<file path="src/rtl/riscv_pkg.sv">
// Shared definitions for the RISC-V pipeline front end: widths, the canonical NOP
// and the fetch state encoding.
package riscv_pkg;

   localparam int XLEN = 64;
   localparam int INST_W = 32;
   localparam logic [INST_W-1:0] INST_NOP = 32'h0000_0013;

   typedef enum logic [1:0] {
      IDLE,
      WAIT,
      KILL
   } fetch_state_t;

endpackage

</file>
<file path="src/rtl/fetch_fifo.sv">
// Small synchronous FIFO of {PC, instruction} pairs sitting between fetch and decode.
// The head entry is read straight out of registered storage; flush wins over push.
module fetch_fifo
   import riscv_pkg::*;
#(
   parameter int DEPTH = 2,
   parameter int AW = XLEN
) (
   input  logic              clk,
   input  logic              reset,
   input  logic              push_i,
   input  logic              pop_i,
   input  logic              flush_i,
   input  logic [AW-1:0]     pushPc_i,
   input  logic [INST_W-1:0] pushInstr_i,
   output logic [$clog2(DEPTH):0] count_o,
   output logic              empty_o,
   output logic [AW-1:0]     headPc_o,
   output logic [INST_W-1:0] headInstr_o
);

   localparam int PW = $clog2(DEPTH);
   localparam int CW = PW + 1;

   logic [AW-1:0]     pcMem_q    [DEPTH];
   logic [INST_W-1:0] instrMem_q [DEPTH];
   logic [PW-1:0]     rdPtr_q, wrPtr_q;
   logic [CW-1:0]     count_q;

   // Storage is cleared on reset so the decode-facing outputs read as zero.
   always_ff @(posedge clk or posedge reset) begin
      if (reset) begin
         for (int i = 0; i < DEPTH; i++) begin
            pcMem_q[i]    <= '0;
            instrMem_q[i] <= '0;
         end
         rdPtr_q <= '0;
         wrPtr_q <= '0;
         count_q <= '0;
      end else if (flush_i) begin
         rdPtr_q <= '0;
         wrPtr_q <= '0;
         count_q <= '0;
      end else begin
         if (push_i) begin
            pcMem_q[wrPtr_q]    <= pushPc_i;
            instrMem_q[wrPtr_q] <= pushInstr_i;
            wrPtr_q             <= wrPtr_q + PW'(1);
         end
         if (pop_i) begin
            rdPtr_q <= rdPtr_q + PW'(1);
         end
         case ({push_i, pop_i})
            2'b10:   count_q <= count_q + CW'(1);
            2'b01:   count_q <= count_q - CW'(1);
            default: count_q <= count_q;
         endcase
      end
   end

   assign count_o     = count_q;
   assign empty_o     = (count_q == '0);
   assign headPc_o    = pcMem_q[rdPtr_q];
   assign headInstr_o = instrMem_q[rdPtr_q];

endmodule

</file>
<file path="src/rtl/fetch_unit.sv">
// Instruction-fetch front end: owns the fetch PC, keeps one request outstanding to
// instruction memory, buffers responses and hands them to decode over IF/ID.
module fetch_unit
   import riscv_pkg::*;
#(
   parameter int XLEN = riscv_pkg::XLEN,
   parameter logic [XLEN-1:0] RESET_PC = '0,
   parameter int DEPTH = 2
) (
   input  logic              clk,
   input  logic              reset,
   output logic              imem_req,
   output logic [XLEN-1:0]   imem_addr,
   input  logic              imem_ack,
   input  logic [INST_W-1:0] imem_rdata,
   input  logic              redirect,
   input  logic [XLEN-1:0]   redirect_pc,
   input  logic              id_ready,
   output logic              IFID_valid,
   output logic [INST_W-1:0] IFID_instruction,
   output logic [XLEN-1:0]   IFID_PC_Out
);

   localparam int CW = $clog2(DEPTH) + 1;

   fetch_state_t    state_q, state_d;
   logic [XLEN-1:0] fetchPc_q, fetchPc_d;
   logic [XLEN-1:0] reqAddr_q, reqAddr_d;

   logic [CW-1:0] count;
   logic          empty;
   logic          push, pop, issue;
   logic          space, spaceAfterPush;

   // Room is judged against the buffer plus any in-flight word; a pop in the same
   // cycle is deliberately not credited.
   assign space          = (int'(count) + int'(state_q == WAIT)) < DEPTH;
   assign spaceAfterPush = (int'(count) + 1) < DEPTH;

   always_comb begin
      state_d   = state_q;
      fetchPc_d = fetchPc_q;
      reqAddr_d = reqAddr_q;
      issue     = 1'b0;
      push      = 1'b0;
      if (redirect) begin
         fetchPc_d = {redirect_pc[XLEN-1:2], 2'b00};
         case (state_q)
            WAIT:    state_d = imem_ack ? IDLE : KILL;
            // The stale request completing alongside a redirect frees us to restart.
            KILL:    state_d = imem_ack ? IDLE : KILL;
            default: state_d = state_q;
         endcase
      end else begin
         case (state_q)
            IDLE: begin
               if (space) begin
                  issue     = 1'b1;
                  reqAddr_d = fetchPc_q;
                  fetchPc_d = fetchPc_q + XLEN'(4);
                  state_d   = WAIT;
               end
            end
            WAIT: begin
               if (imem_ack) begin
                  push = 1'b1;
                  if (spaceAfterPush) begin
                     issue     = 1'b1;
                     reqAddr_d = fetchPc_q;
                     fetchPc_d = fetchPc_q + XLEN'(4);
                  end else begin
                     state_d = IDLE;
                  end
               end
            end
            KILL: begin
               if (imem_ack) state_d = IDLE;
            end
            default: state_d = IDLE;
         endcase
      end
   end

   always_ff @(posedge clk or posedge reset) begin
      if (reset) begin
         state_q   <= IDLE;
         fetchPc_q <= RESET_PC;
         reqAddr_q <= RESET_PC;
      end else begin
         state_q   <= state_d;
         fetchPc_q <= fetchPc_d;
         reqAddr_q <= reqAddr_d;
      end
   end

   // Reset must silence the request even though IDLE with an empty buffer would issue.
   assign imem_req  = issue & ~reset;
   assign imem_addr = fetchPc_q;
   assign pop       = ~empty & id_ready & ~redirect;

   fetch_fifo #(
      .DEPTH(DEPTH),
      .AW   (XLEN)
   ) u_fifo (
      .clk        (clk),
      .reset      (reset),
      .push_i     (push),
      .pop_i      (pop),
      .flush_i    (redirect),
      .pushPc_i   (reqAddr_q),
      .pushInstr_i(imem_rdata),
      .count_o    (count),
      .empty_o    (empty),
      .headPc_o   (IFID_PC_Out),
      .headInstr_o(IFID_instruction)
   );

   assign IFID_valid = ~empty;

endmodule

</file>
<file path="config.mk">
export PLATFORM = ihp-sg13g2
export DESIGN_NAME = fetch_unit
export DESIGN_NICKNAME = d
export VERILOG_FILES = /design/src/rtl/riscv_pkg.sv /design/src/rtl/fetch_fifo.sv /design/src/rtl/fetch_unit.sv
export SDC_FILE = /design/constraint.sdc
export NUM_CORES = 1
export LEC_CHECK = 0
export BUFFER_PORTS_ARGS = -buffer_cell sg13g2_buf_2
export CELL_PAD_IN_SITES_DETAIL_PLACEMENT = 1
export CELL_PAD_IN_SITES_GLOBAL_PLACEMENT = 1
export CORE_MARGIN = 24
export CORE_UTILIZATION = 51
export CTS_CLUSTER_SIZE = 4
export DETAILED_ROUTE_END_ITERATION = 8
export PLACE_DENSITY = 0.89
export SLEW_MARGIN = 20
export SYNTH_ARGS = -nofsm -noshare
export SYNTH_HDL_FRONTEND = slang
export SYNTH_SLANG_ARGS = --single-unit
</file>
<file path="constraint.sdc">
create_clock -name clk -period 18.7 [get_ports clk]
set_clock_uncertainty 0.05 [all_clocks]
set_input_delay 1.87 -clock clk [delete_from_list [all_inputs] [get_ports clk]]
set_output_delay 1.87 -clock clk [all_outputs]
set_load 0.02 [all_outputs]
</file>
==> results of run 1 <==
-- per-stage QoR --
| step | util, % | instances |
|---|---|---|
| after floorplan | - | 1088 |
| after global placement | 57.9 | 1400 |
| after detailed placement | 57.9 | 1400 |
| after CTS | 66.8 | 1498 |
| after global routing | 66.8 | 1498 |
| final | 66.8 | 1498 |
-- Yosys cell counts, types with 4 or more instances --
cell	number
mux2_1	347
dfrbpq_1	318
nand2_1	85
o21ai_1	61
buf_1	51
xnor2_1	43
nor2_1	26
nor3_1	24
xor2_1	21
inv_1	19
buf_2	18
nand3_1	18
nand4_1	14
nor4_1	7
a21oi_1	4
nor2b_1	4
-- worst paths after layout --
path	end	slack [ps]	cells after the start
worst min-delay path	u_fifo.instrMem_q[56]	270	1
worst max-delay path	imem_req	14180	5
worst min register to register	u_fifo.instrMem_q[56]	270	1
min in group asynchronous	imem_addr[19]	1830	2
max in group asynchronous	reqAddr_q[55]	15240	8
worst max register to register	u_fifo.pcMem_q[55]	15590	9
-- critical path, stage by stage --
cell and delay, ps:
buf_2 80, nand2b_1 90, a21o_1 200, nor3_1 200
buf_2 160
-- logic make-up after synthesis --
kind of cell    share of synthesized area (%)
mux                                      24.5
flops                                    60.4
buf+inv                                  2.67
compound gates                           2.43
simple gates                             6.45
xor+xnor                                 3.60
other cells                            0.0281
-- per-layer routing --
metal | vias to the layer above | wire (um) | track usage [%]
Metal3 | 183 | 26400 | 16.0
Metal2 | 5100 | 36700 | 29.9
Metal4 | 0 | 1360 | 0.273
Metal1 | 4891 | - | -
Metal5 | - | 0 | 0
-- sequential cells by signal (all words and copies together), names as in the netlist --
signal / cells
imem_addr: 62
reqAddr_q: 62
state_q: 2
u_fifo.count_o: 2
u_fifo.instrMem_q: 64
u_fifo.pcMem_q: 124
u_fifo.rdPtr_q: 1
u_fifo.wrPtr_q: 1
-- power groups by stage --
stage / clock network (mW) / logic, mW / registers (mW)
2_1_floorplan: 0 / 0.294 / 1.35
3_3_place_gp: 0 / 0.436 / 1.35
3_5_place_dp: 0 / 0.451 / 1.36
4_1_cts: 1.03 / 0.471 / 1.37
5_1_grt: 1.06 / 0.498 / 1.39
6_report: 1.03 / 0.465 / 1.37
-- area by class of cell --
type                            count  area [um2]  area share, %
Multi-Input combinational cell    675        9530           29.0
Sequential cell                   318       15600           47.4
Timing Repair Buffer              384        3250           9.89
Inverter                           19         103          0.315
Clock buffer                       97        4380           13.3
Tie cell                            4        29.0         0.0883
Clock inverter                      1        7.26         0.0221
==> metrics.yaml, run 1 <==
ys_seq_area_share_pct: 60.4
p_int_mw: 2.24
place_congestion: 0.543
totalWireLength_um: 64400
critPathMaxFanout: 5
postCtsSetupRepairBufs: 0
grt_use_total_pct: 11.2
holdBufCountCts: 0
vias: 10200
boundaryPins: 263
pwr-share-clk_pct: 35.9
placed_area_um2: 28500
rsz0062_at_grt: "no"
die_area_um2: 74500
hold_violations: 0
fin_nets: 1600
synth_cell_type_count: 32
critPathArrivalTime_ps: 2600
maxSlewViolCount: 0
drive_gt1_share_pct: 24.0
synth_warnings: 1
pre_cts_slack_ps: 13960
avgSynthCellArea_um2: 23.8
io_buffers: 256
die_w_um: 273
final_cell_mix: "347 x mux2_1, 318 x dfrbpq_1, 256 x buf_2"
p_leak_nw: 1180
ant_nets: 0
setup.worst_path.end_class: "output port"
synth-seq-cells: 318
htree_levels: 4
status: "complete, but fails checks"
reg2reg_from: "state_q[0]"
filler_cell_count: 2606
diodes: 0
fin_ws_ps: 14180
start_kind: "input port"
cts.sinks: 318
power_switching_mw: 0.619
comb_power_share_pct: 16.2
netlist_instances: 1085
core-area_um2: 49300
dp_hpwl_um: 43200
p_seq_share_pct: 47.8
finish.instance_area_um2: 32900
grt_max_degree: 17
die_h_um: 273
drt-initial-drc-count: 638
layout_commonest_cell: "mux2_1"
power.total_mw: 2.86
sw_frac_of_total_pct: 21.6
drc: 0
synth_area_um2: 25800
yosysTopAreaCell: "dfrbpq_1"
crit_type: "input port to output port"
fin_crit_sh_pct: 24.2
cap_violations: 0
max_slew_margin_pct: 73.4
wl_per_cell_um: 43.0
vdd_drop_max_mv: 1.11
first_pass_iters: 6
path_clk_slew_ps: 20
start_util_pct: 52.4
cts_tree: "built"
hp-class: "flop to flop"
grt_pass1_wl_um: 94200
netlist.area_leader.share_pct: 60.4
n_tap_cell: 0
finalSetupTns_ps: 0
via_per_inst: 6.79
antenna_found_initial: 0
area_growth_syn_to_layout_pct: 27.4
hold_slack_ps: 265
violations: "fanout limit"
numCtsBuffers: 97
max_freq_ghz: 0.221
cts.repair.resized: 0
setup_viol: 0
first_global_vias: 11000
ys.flop_type: "dfrbpq_1"
p_per_area_nw_per_um2: 87.1
clk_latency_ps: 400
min_from: "u_fifo.instrMem_q[56]"
drv_fanout: 1
synthTopCellsByArea: "dfrbpq_1 60%, mux2_1 24%, xnor2_1 2.4%"
crit_required_ps: 16780
startpoint: "imem_ack"
overflow: 0
tightestPinTransition_ps: 666
cts_buffer_depth: 3
clockRootBuffer: "buf_8"
num_rows: 58
fin_crit_ps: 4520
No activity file was read; power rests on OpenSTA's default activity.
==> inputs of run 2 (changes only) <==
--- a/config.mk
+++ b/config.mk
@@ -9,10 +9,10 @@
 export CELL_PAD_IN_SITES_DETAIL_PLACEMENT = 1
 export CELL_PAD_IN_SITES_GLOBAL_PLACEMENT = 1
 export CORE_MARGIN = 24
-export CORE_UTILIZATION = 51
+export CORE_UTILIZATION = 47
 export CTS_CLUSTER_SIZE = 4
 export DETAILED_ROUTE_END_ITERATION = 8
-export PLACE_DENSITY = 0.89
+export PLACE_DENSITY = 0.83
 export SLEW_MARGIN = 20
 export SYNTH_ARGS = -nofsm -noshare
 export SYNTH_HDL_FRONTEND = slang
==> constraint.sdc (replaced) <==
create_clock -name clk -period 4.36 [get_ports clk]
set_clock_uncertainty 0.05 [all_clocks]
set_input_delay 0.436 -clock clk [delete_from_list [all_inputs] [get_ports clk]]
set_output_delay 0.436 -clock clk [all_outputs]
set_load 0.02 [all_outputs]
==> run 2 against run 1 <==
Compared with the run above: the flow still finishes with violations (fanout limit); die area rose by 7.0%; hold slack got worse by 110 ps; wire length fell by 7.2%; clock power rose to 4.3 times the previous value; combinational power rose to 4.2 times the previous value; final cell count rose by 0.40%; critical path depth rose by 1; first-iteration DRC count fell by 27%.
==> metrics.yaml, run 2 (synthesized netlist as in run 1, its figures left out) <==
status: "complete, but fails checks"
violations: "fanout limit"
place_congestion: 0.568
postCtsSetupRepairBufs: 0
rsz0062_at_grt: "no"
critPathArrivalTime_ps: 1980
diodes: 0
vdd_drop_max_mv: 6.50
drt-initial-drc-count: 464
max_stage_delay_ps: 280
wl_per_cell_um: 39.8
p_per_area_nw_per_um2: 369
hold_violations: 0
critPathMaxFanout: 8
cts.sinks: 318
holdBufCountCts: 0
die_w_um: 282
rr_endpoint: "u_fifo.pcMem_q[33]"
p_leak_nw: 1470
ant_nets: 0
vias: 9901
fin_crit_ps: 2470
layout_commonest_cell: "mux2_1"
htree_levels: 4
final_cell_mix: "347 x mux2_1, 318 x dfrbpq_1, 258 x buf_2"
dp_hpwl_um: 42400
tightestPinTransition_ps: 830
die_h_um: 282
largest_register_ffs: 124
area_growth_syn_to_layout_pct: 27.6
r2r_slack_ps: 1950
first_pass_iters: 4
setup_viol: 0
via_per_inst: 6.58
clk_latency_ps: 390
first_global_vias: 10900
crit_top_cell: "buf_1"
grt_use_total_pct: 9.73
min_from: "redirect_pc[15]"
drv_fanout: 1
overflow: 0
cts_buffer_depth: 3
power.total_mw: 12.2
path_clk_slew_ps: 20
reg_top3: "u_fifo.pcMem_q (124), u_fifo.instrMem_q (64)"
numCtsBuffers: 97
n_tap_cell: 0
totalWireLength_um: 59800
reg2reg_from: "state_q[0]"
startpoint: "u_fifo.rdPtr_q"
utilization_pct: 61.0
antenna_found_initial: 0
maxSlewViolCount: 0
start_kind: "flop"
grt_pass1_wl_um: 89400
cts.repair.resized: 0
die_area_um2: 79700
cp_top_family: "buffers and inverters"
filler_cell_count: 2987
clockRootBuffer: "buf_8"
num_rows: 61
fin_crit_sh_pct: 56.6
crit_required_ps: 3870
finalSetupTns_ps: 0
hp-class: "input port to flop"
crit_chain: "buf_1, buf_1, buf_1, buf_1, mux2_1, buf_2"
drc: 0
crit_type: "flop to output port"
holdPathEnd: "imem_addr[15]"
setup.worst_path.end_class: "output port"
drive_gt1_share_pct: 24.1
io_buffers: 256
holdPathStages: 3
path_buf_inv: 5
core-area_um2: 54000
max_slew_margin_pct: 66.9
cap_violations: 0
max_freq_ghz: 0.405
boundaryPins: 263
grt_max_degree: 17
start_util_pct: 47.8
ff2ff_path_depth: 5
cts_tree: "built"
regMostFlops: "u_fifo.pcMem_q"
fin_nets: 1606
crit_slowest_cell: "buf_1"
## run 2: metrics by stage
step                      instances  area [um2]  hold slack (ps)  setup slack [ps]
after floorplan                1088       25800              249               960
after global placement         1406       28500              258              1730
final                          1504       32900              159              1890
after CTS                      1504       32900              119              1810
after detailed placement       1406       28500              260              1700
after global routing           1504       32900              121              1690
## run 2: worst max-delay path by stage
| stage | to | slack [ps] | cells after the start |
|---|---|---|---|
| floorplan | imem_addr[10] | 960 | 1 |
| global placement | u_fifo.pcMem_q[33] | 1730 | 6 |
| detailed placement | u_fifo.pcMem_q[33] | 1700 | 6 |
| CTS | IFID_PC_Out[57] | 1810 | 6 |
| global route | u_fifo.pcMem_q[33] | 1690 | 5 |
| finish | IFID_PC_Out[57] | 1890 | 6 |
## run 2: final cells by class
cell class / count / area (um2) / area share [%]
Sequential cell: 318 / 15600 / 47.3
Multi-Input combinational cell: 675 / 9530 / 29.0
Clock buffer: 97 / 4380 / 13.3
Timing Repair Buffer: 390 / 3300 / 10.0
Inverter: 19 / 105 / 0.320
Tie cell: 4 / 29.0 / 0.0882
Clock inverter: 1 / 7.26 / 0.0220
## run 2: tightest hold or removal path: cells and delay by family
| kind | cells | cell delay (ps) |
|---|---|---|
| buffers and inverters | 1 | 60 |
| AO/OA/AOI/OAI | 1 | 40 |
| AND/OR/NAND/NOR | 1 | 40 |
## run 2: report_power, final
part / switching, mW / internal, mW
Sequential: 0.464 / 5.38
Clock: 1.18 / 3.20
Combinational: 0.900 / 1.04
## run 2: per-layer routing
metal	track usage [%]	vias up	wire (um)
Metal4	0.181	3	998
Metal2	24.7	4884	32700
Metal3	15.0	103	26100
Metal5	0	-	9
Metal1	-	4911	-
==> inputs of run 3 (changes only) <==
--- a/config.mk
+++ b/config.mk
@@ -5,11 +5,12 @@
 export SDC_FILE = /design/constraint.sdc
 export NUM_CORES = 1
 export LEC_CHECK = 0
+export ABC_AREA = 1
 export BUFFER_PORTS_ARGS = -buffer_cell sg13g2_buf_2
 export CELL_PAD_IN_SITES_DETAIL_PLACEMENT = 1
 export CELL_PAD_IN_SITES_GLOBAL_PLACEMENT = 1
 export CORE_MARGIN = 24
-export CORE_UTILIZATION = 47
+export CORE_UTILIZATION = 45
 export CTS_CLUSTER_SIZE = 4
 export DETAILED_ROUTE_END_ITERATION = 8
 export PLACE_DENSITY = 0.83
==> constraint.sdc (replaced) <==
create_clock -name clk -period 2.5 [get_ports clk]
set_clock_uncertainty 0.05 [all_clocks]
set_input_delay 0.25 -clock clk [delete_from_list [all_inputs] [get_ports clk]]
set_output_delay 0.25 -clock clk [all_outputs]
set_load 0.02 [all_outputs]
==> run 3 against run 2 <==
Compared with the run above: the flow finishes with violations (fanout limit, setup timing); sequential cell count unchanged; cell area rose by 8.0%; die area rose by 6.6%; global-route usage increased by 1.4 points; first-iteration DRC count is 80% higher; area after synthesis increased by 3.4%; hold slack got worse by 130 ps; clock power grew 76%; register-to-register slack got worse by 2000 ps; final cell count is 42% higher; core utilization is 0.42 points higher; power is 97% higher; critical path type is now flop to flop.
==> metrics.yaml, run 3 <==
status: "complete, but fails checks"
violations: "fanout limit, setup timing"
grt_use_total_pct: 11.1
cts.sinks: 318
rsz0062_at_grt: "yes"
drt-initial-drc-count: 833
hp-class: "input port to flop"
crit_chain: "buf_1, inv_1, nor3_2, nand4_1, nor3_2, nand4_1, buf_2, nor3_2, nand4_1, buf_4, nor4_2, nand4_1, nor3_2, nand4_1, nand3_1, nand2_1"
htree_levels: 4
yosysTopAreaCell: "dfrbpq_1"
final_cell_mix: "314 x dfrbpq_1, 293 x nand2_1, 273 x buf_2"
fin_crit_ps: 2530
io_buffers: 256
tightestPinTransition_ps: 362
largest_register_ffs: 124
antenna_found_initial: 0
drc: 0
regMostFlops: "u_fifo.pcMem_q"
grt_pass1_wl_um: 109000
maxSlewViolCount: 0
first_global_vias: 14100
critPathMaxFanout: 3
drive_gt1_share_pct: 19.4
num_rows: 63
avgSynthCellArea_um2: 17.0
utilization_pct: 61.4
setup_viol: 2
crit_top_cell: "nand4_1"
ys_seq_area_share_pct: 58.4
synthTopCellsByArea: "dfrbpq_1 58%, o21ai_1 9.2%, nand2_1 8.0%"
die_h_um: 292
synth_warnings: 1
core-area_um2: 58000
fin_crit_sh_pct: 101
netlist.area_leader.share_pct: 58.4
wl_per_cell_um: 36.4
cp_top_family: "simple AND/OR/NAND/NOR gates"
crit_type: "flop to flop"
reg_top3: "u_fifo.pcMem_q (124), u_fifo.instrMem_q (64)"
vias: 13800
cts_tree: "built"
die_w_um: 292
critPathArrivalTime_ps: 2750
synth_cell_type_count: 30
via_per_inst: 6.48
start_util_pct: 46.1
synth_area_um2: 26700
numCtsBuffers: 97
area_growth_syn_to_layout_pct: 33.3
drv_fanout: 1
first_pass_iters: 5
place_congestion: 0.580
synth-seq-cells: 318
grt_max_degree: 17
dp_hpwl_um: 50500
max_freq_ghz: 0.396
cts_buffer_depth: 3
ant_nets: 0
crit_required_ps: 2720
clk_latency_ps: 400
path_buf_inv: 4
filler_cell_count: 3579
overflow: 0
diodes: 0
start_kind: "flop"
setup.worst_path.end_class: "flop"
vdd_drop_max_mv: 16.8
max_slew_margin_pct: 85.6
fin_ws_ps: -25.3
cap_violations: 0
path_clk_slew_ps: 20
synthSimpleGateAreaFrac_pct: 15.3
n_tap_cell: 0
synthXorXnorAreaFrac_pct: 0.598
layout_commonest_cell: "dfrbpq_1"
p_per_area_nw_per_um2: 673
hold_violations: 0
crit_slowest_cell: "nand4_1"
max_stage_delay_ps: 210
die_area_um2: 85000
fin_nets: 2233
synth.most_common_cell: "dfrbpq_1"
clockRootBuffer: "buf_8"
p_leak_nw: 1470
synth-compound-area-share_pct: 12.9
boundaryPins: 263
totalWireLength_um: 77600
netlist_instances: 1574
synthMuxAreaShare_pct: 6.39
placed_cells: 1934
final_cells: 2131
synth_common_cells: "318 x dfrbpq_1, 294 x nand2_1, 272 x o21ai_1"
synth_comb_area_leader: "simple AND/OR/NAND/NOR gates"
ys.flop_type: "dfrbpq_1"
run 3: cell count changes after synthesis, moves of 34 or more:
cell	delta
nor2_1	+38
a22oi_1	+52
nand3_1	+37
mux2_1	-253
o21ai_1	+211
xnor2_1	-34
nand2_1	+209
buf_1	+45
inv_1	+163
run 3: cells by family after synthesis:
family | Yosys count
AO/OA/AOI/OAI | 364
XOR/XNOR | 11
buffers and inverters | 283
flip-flops | 318
multiplexers | 94
other | 1
AND/OR/NAND/NOR | 503
run 3: timing repair:
action	in CTS	in global routing
hold buffers	52	7
pin swaps	6	25
endpoints found under the hold margin	74	7
gates cloned	0	0
setup endpoints to repair	8	21
setup buffers	7	33
gates resized for setup	4	20
run 3: per-stage QoR:
| stage | setup WS [ps] | hold WS (ps) | TNS, ps | cell area, um2 | power [mW] |
|---|---|---|---|---|---|
| floorplan | 156 | 218 | 0 | 26700 | 13.5 |
| global placement | -130 | 226 | -296 | 29800 | 15.5 |
| detailed placement | -226 | 231 | -783 | 29800 | 15.7 |
| CTS | 29.1 | 0.628 | 0 | 35200 | 23.7 |
| global route | -197 | -6.19 | -2090 | 35600 | 24.8 |
| finish | -25.3 | 26.1 | -49.4 | 35600 | 23.9 |
run 3: worst paths after layout:
check | from | to | slack [ps] | cells past startpoint
min in group asynchronous | reset | u_fifo.pcMem_q[29] | 200 | 3
setup reg to reg | imem_addr[4] | imem_addr[63] | -30 | 16
hold / removal | imem_rdata[31] | u_fifo.instrMem_q[63] | 30 | 3
setup / recovery | imem_addr[4] | imem_addr[63] | -30 | 16
max in group asynchronous | reset | u_fifo.pcMem_q[17] | 1410 | 6
hold reg to reg | u_fifo.instrMem_q[1] | u_fifo.instrMem_q[1] | 240 | 2
run 3: tightest hold or removal path: cells and delay by family:
family | cells | cell delay (ps)
compound gates | 1 | 70
buf+inv | 2 | 120
run 3: power by group:
group / internal, mW / switching (mW)
logic: 2.07 / 3.47
clock network: 5.58 / 2.16
registers: 9.68 / 0.962
run 3: routing by layer:
| layer | track usage, % | routed length, um |
|---|---|---|
| Metal5 | 0 | 30 |
| Metal4 | 0.111 | 2350 |
| Metal3 | 17.3 | 33500 |
| Metal2 | 28.0 | 41800 |
run 3: area by class of cell:
cell class / instances / area [um2] / share of cell area (%)
Multi-Input combinational cell: 972 / 9460 / 26.6
Clock buffer: 97 / 4380 / 12.3
Timing Repair Buffer: 554 / 5090 / 14.3
Sequential cell: 318 / 15600 / 43.8
Tie cell: 4 / 29.0 / 0.0816
Clock inverter: 1 / 7.26 / 0.0204
Inverter: 185 / 1030 / 2.89
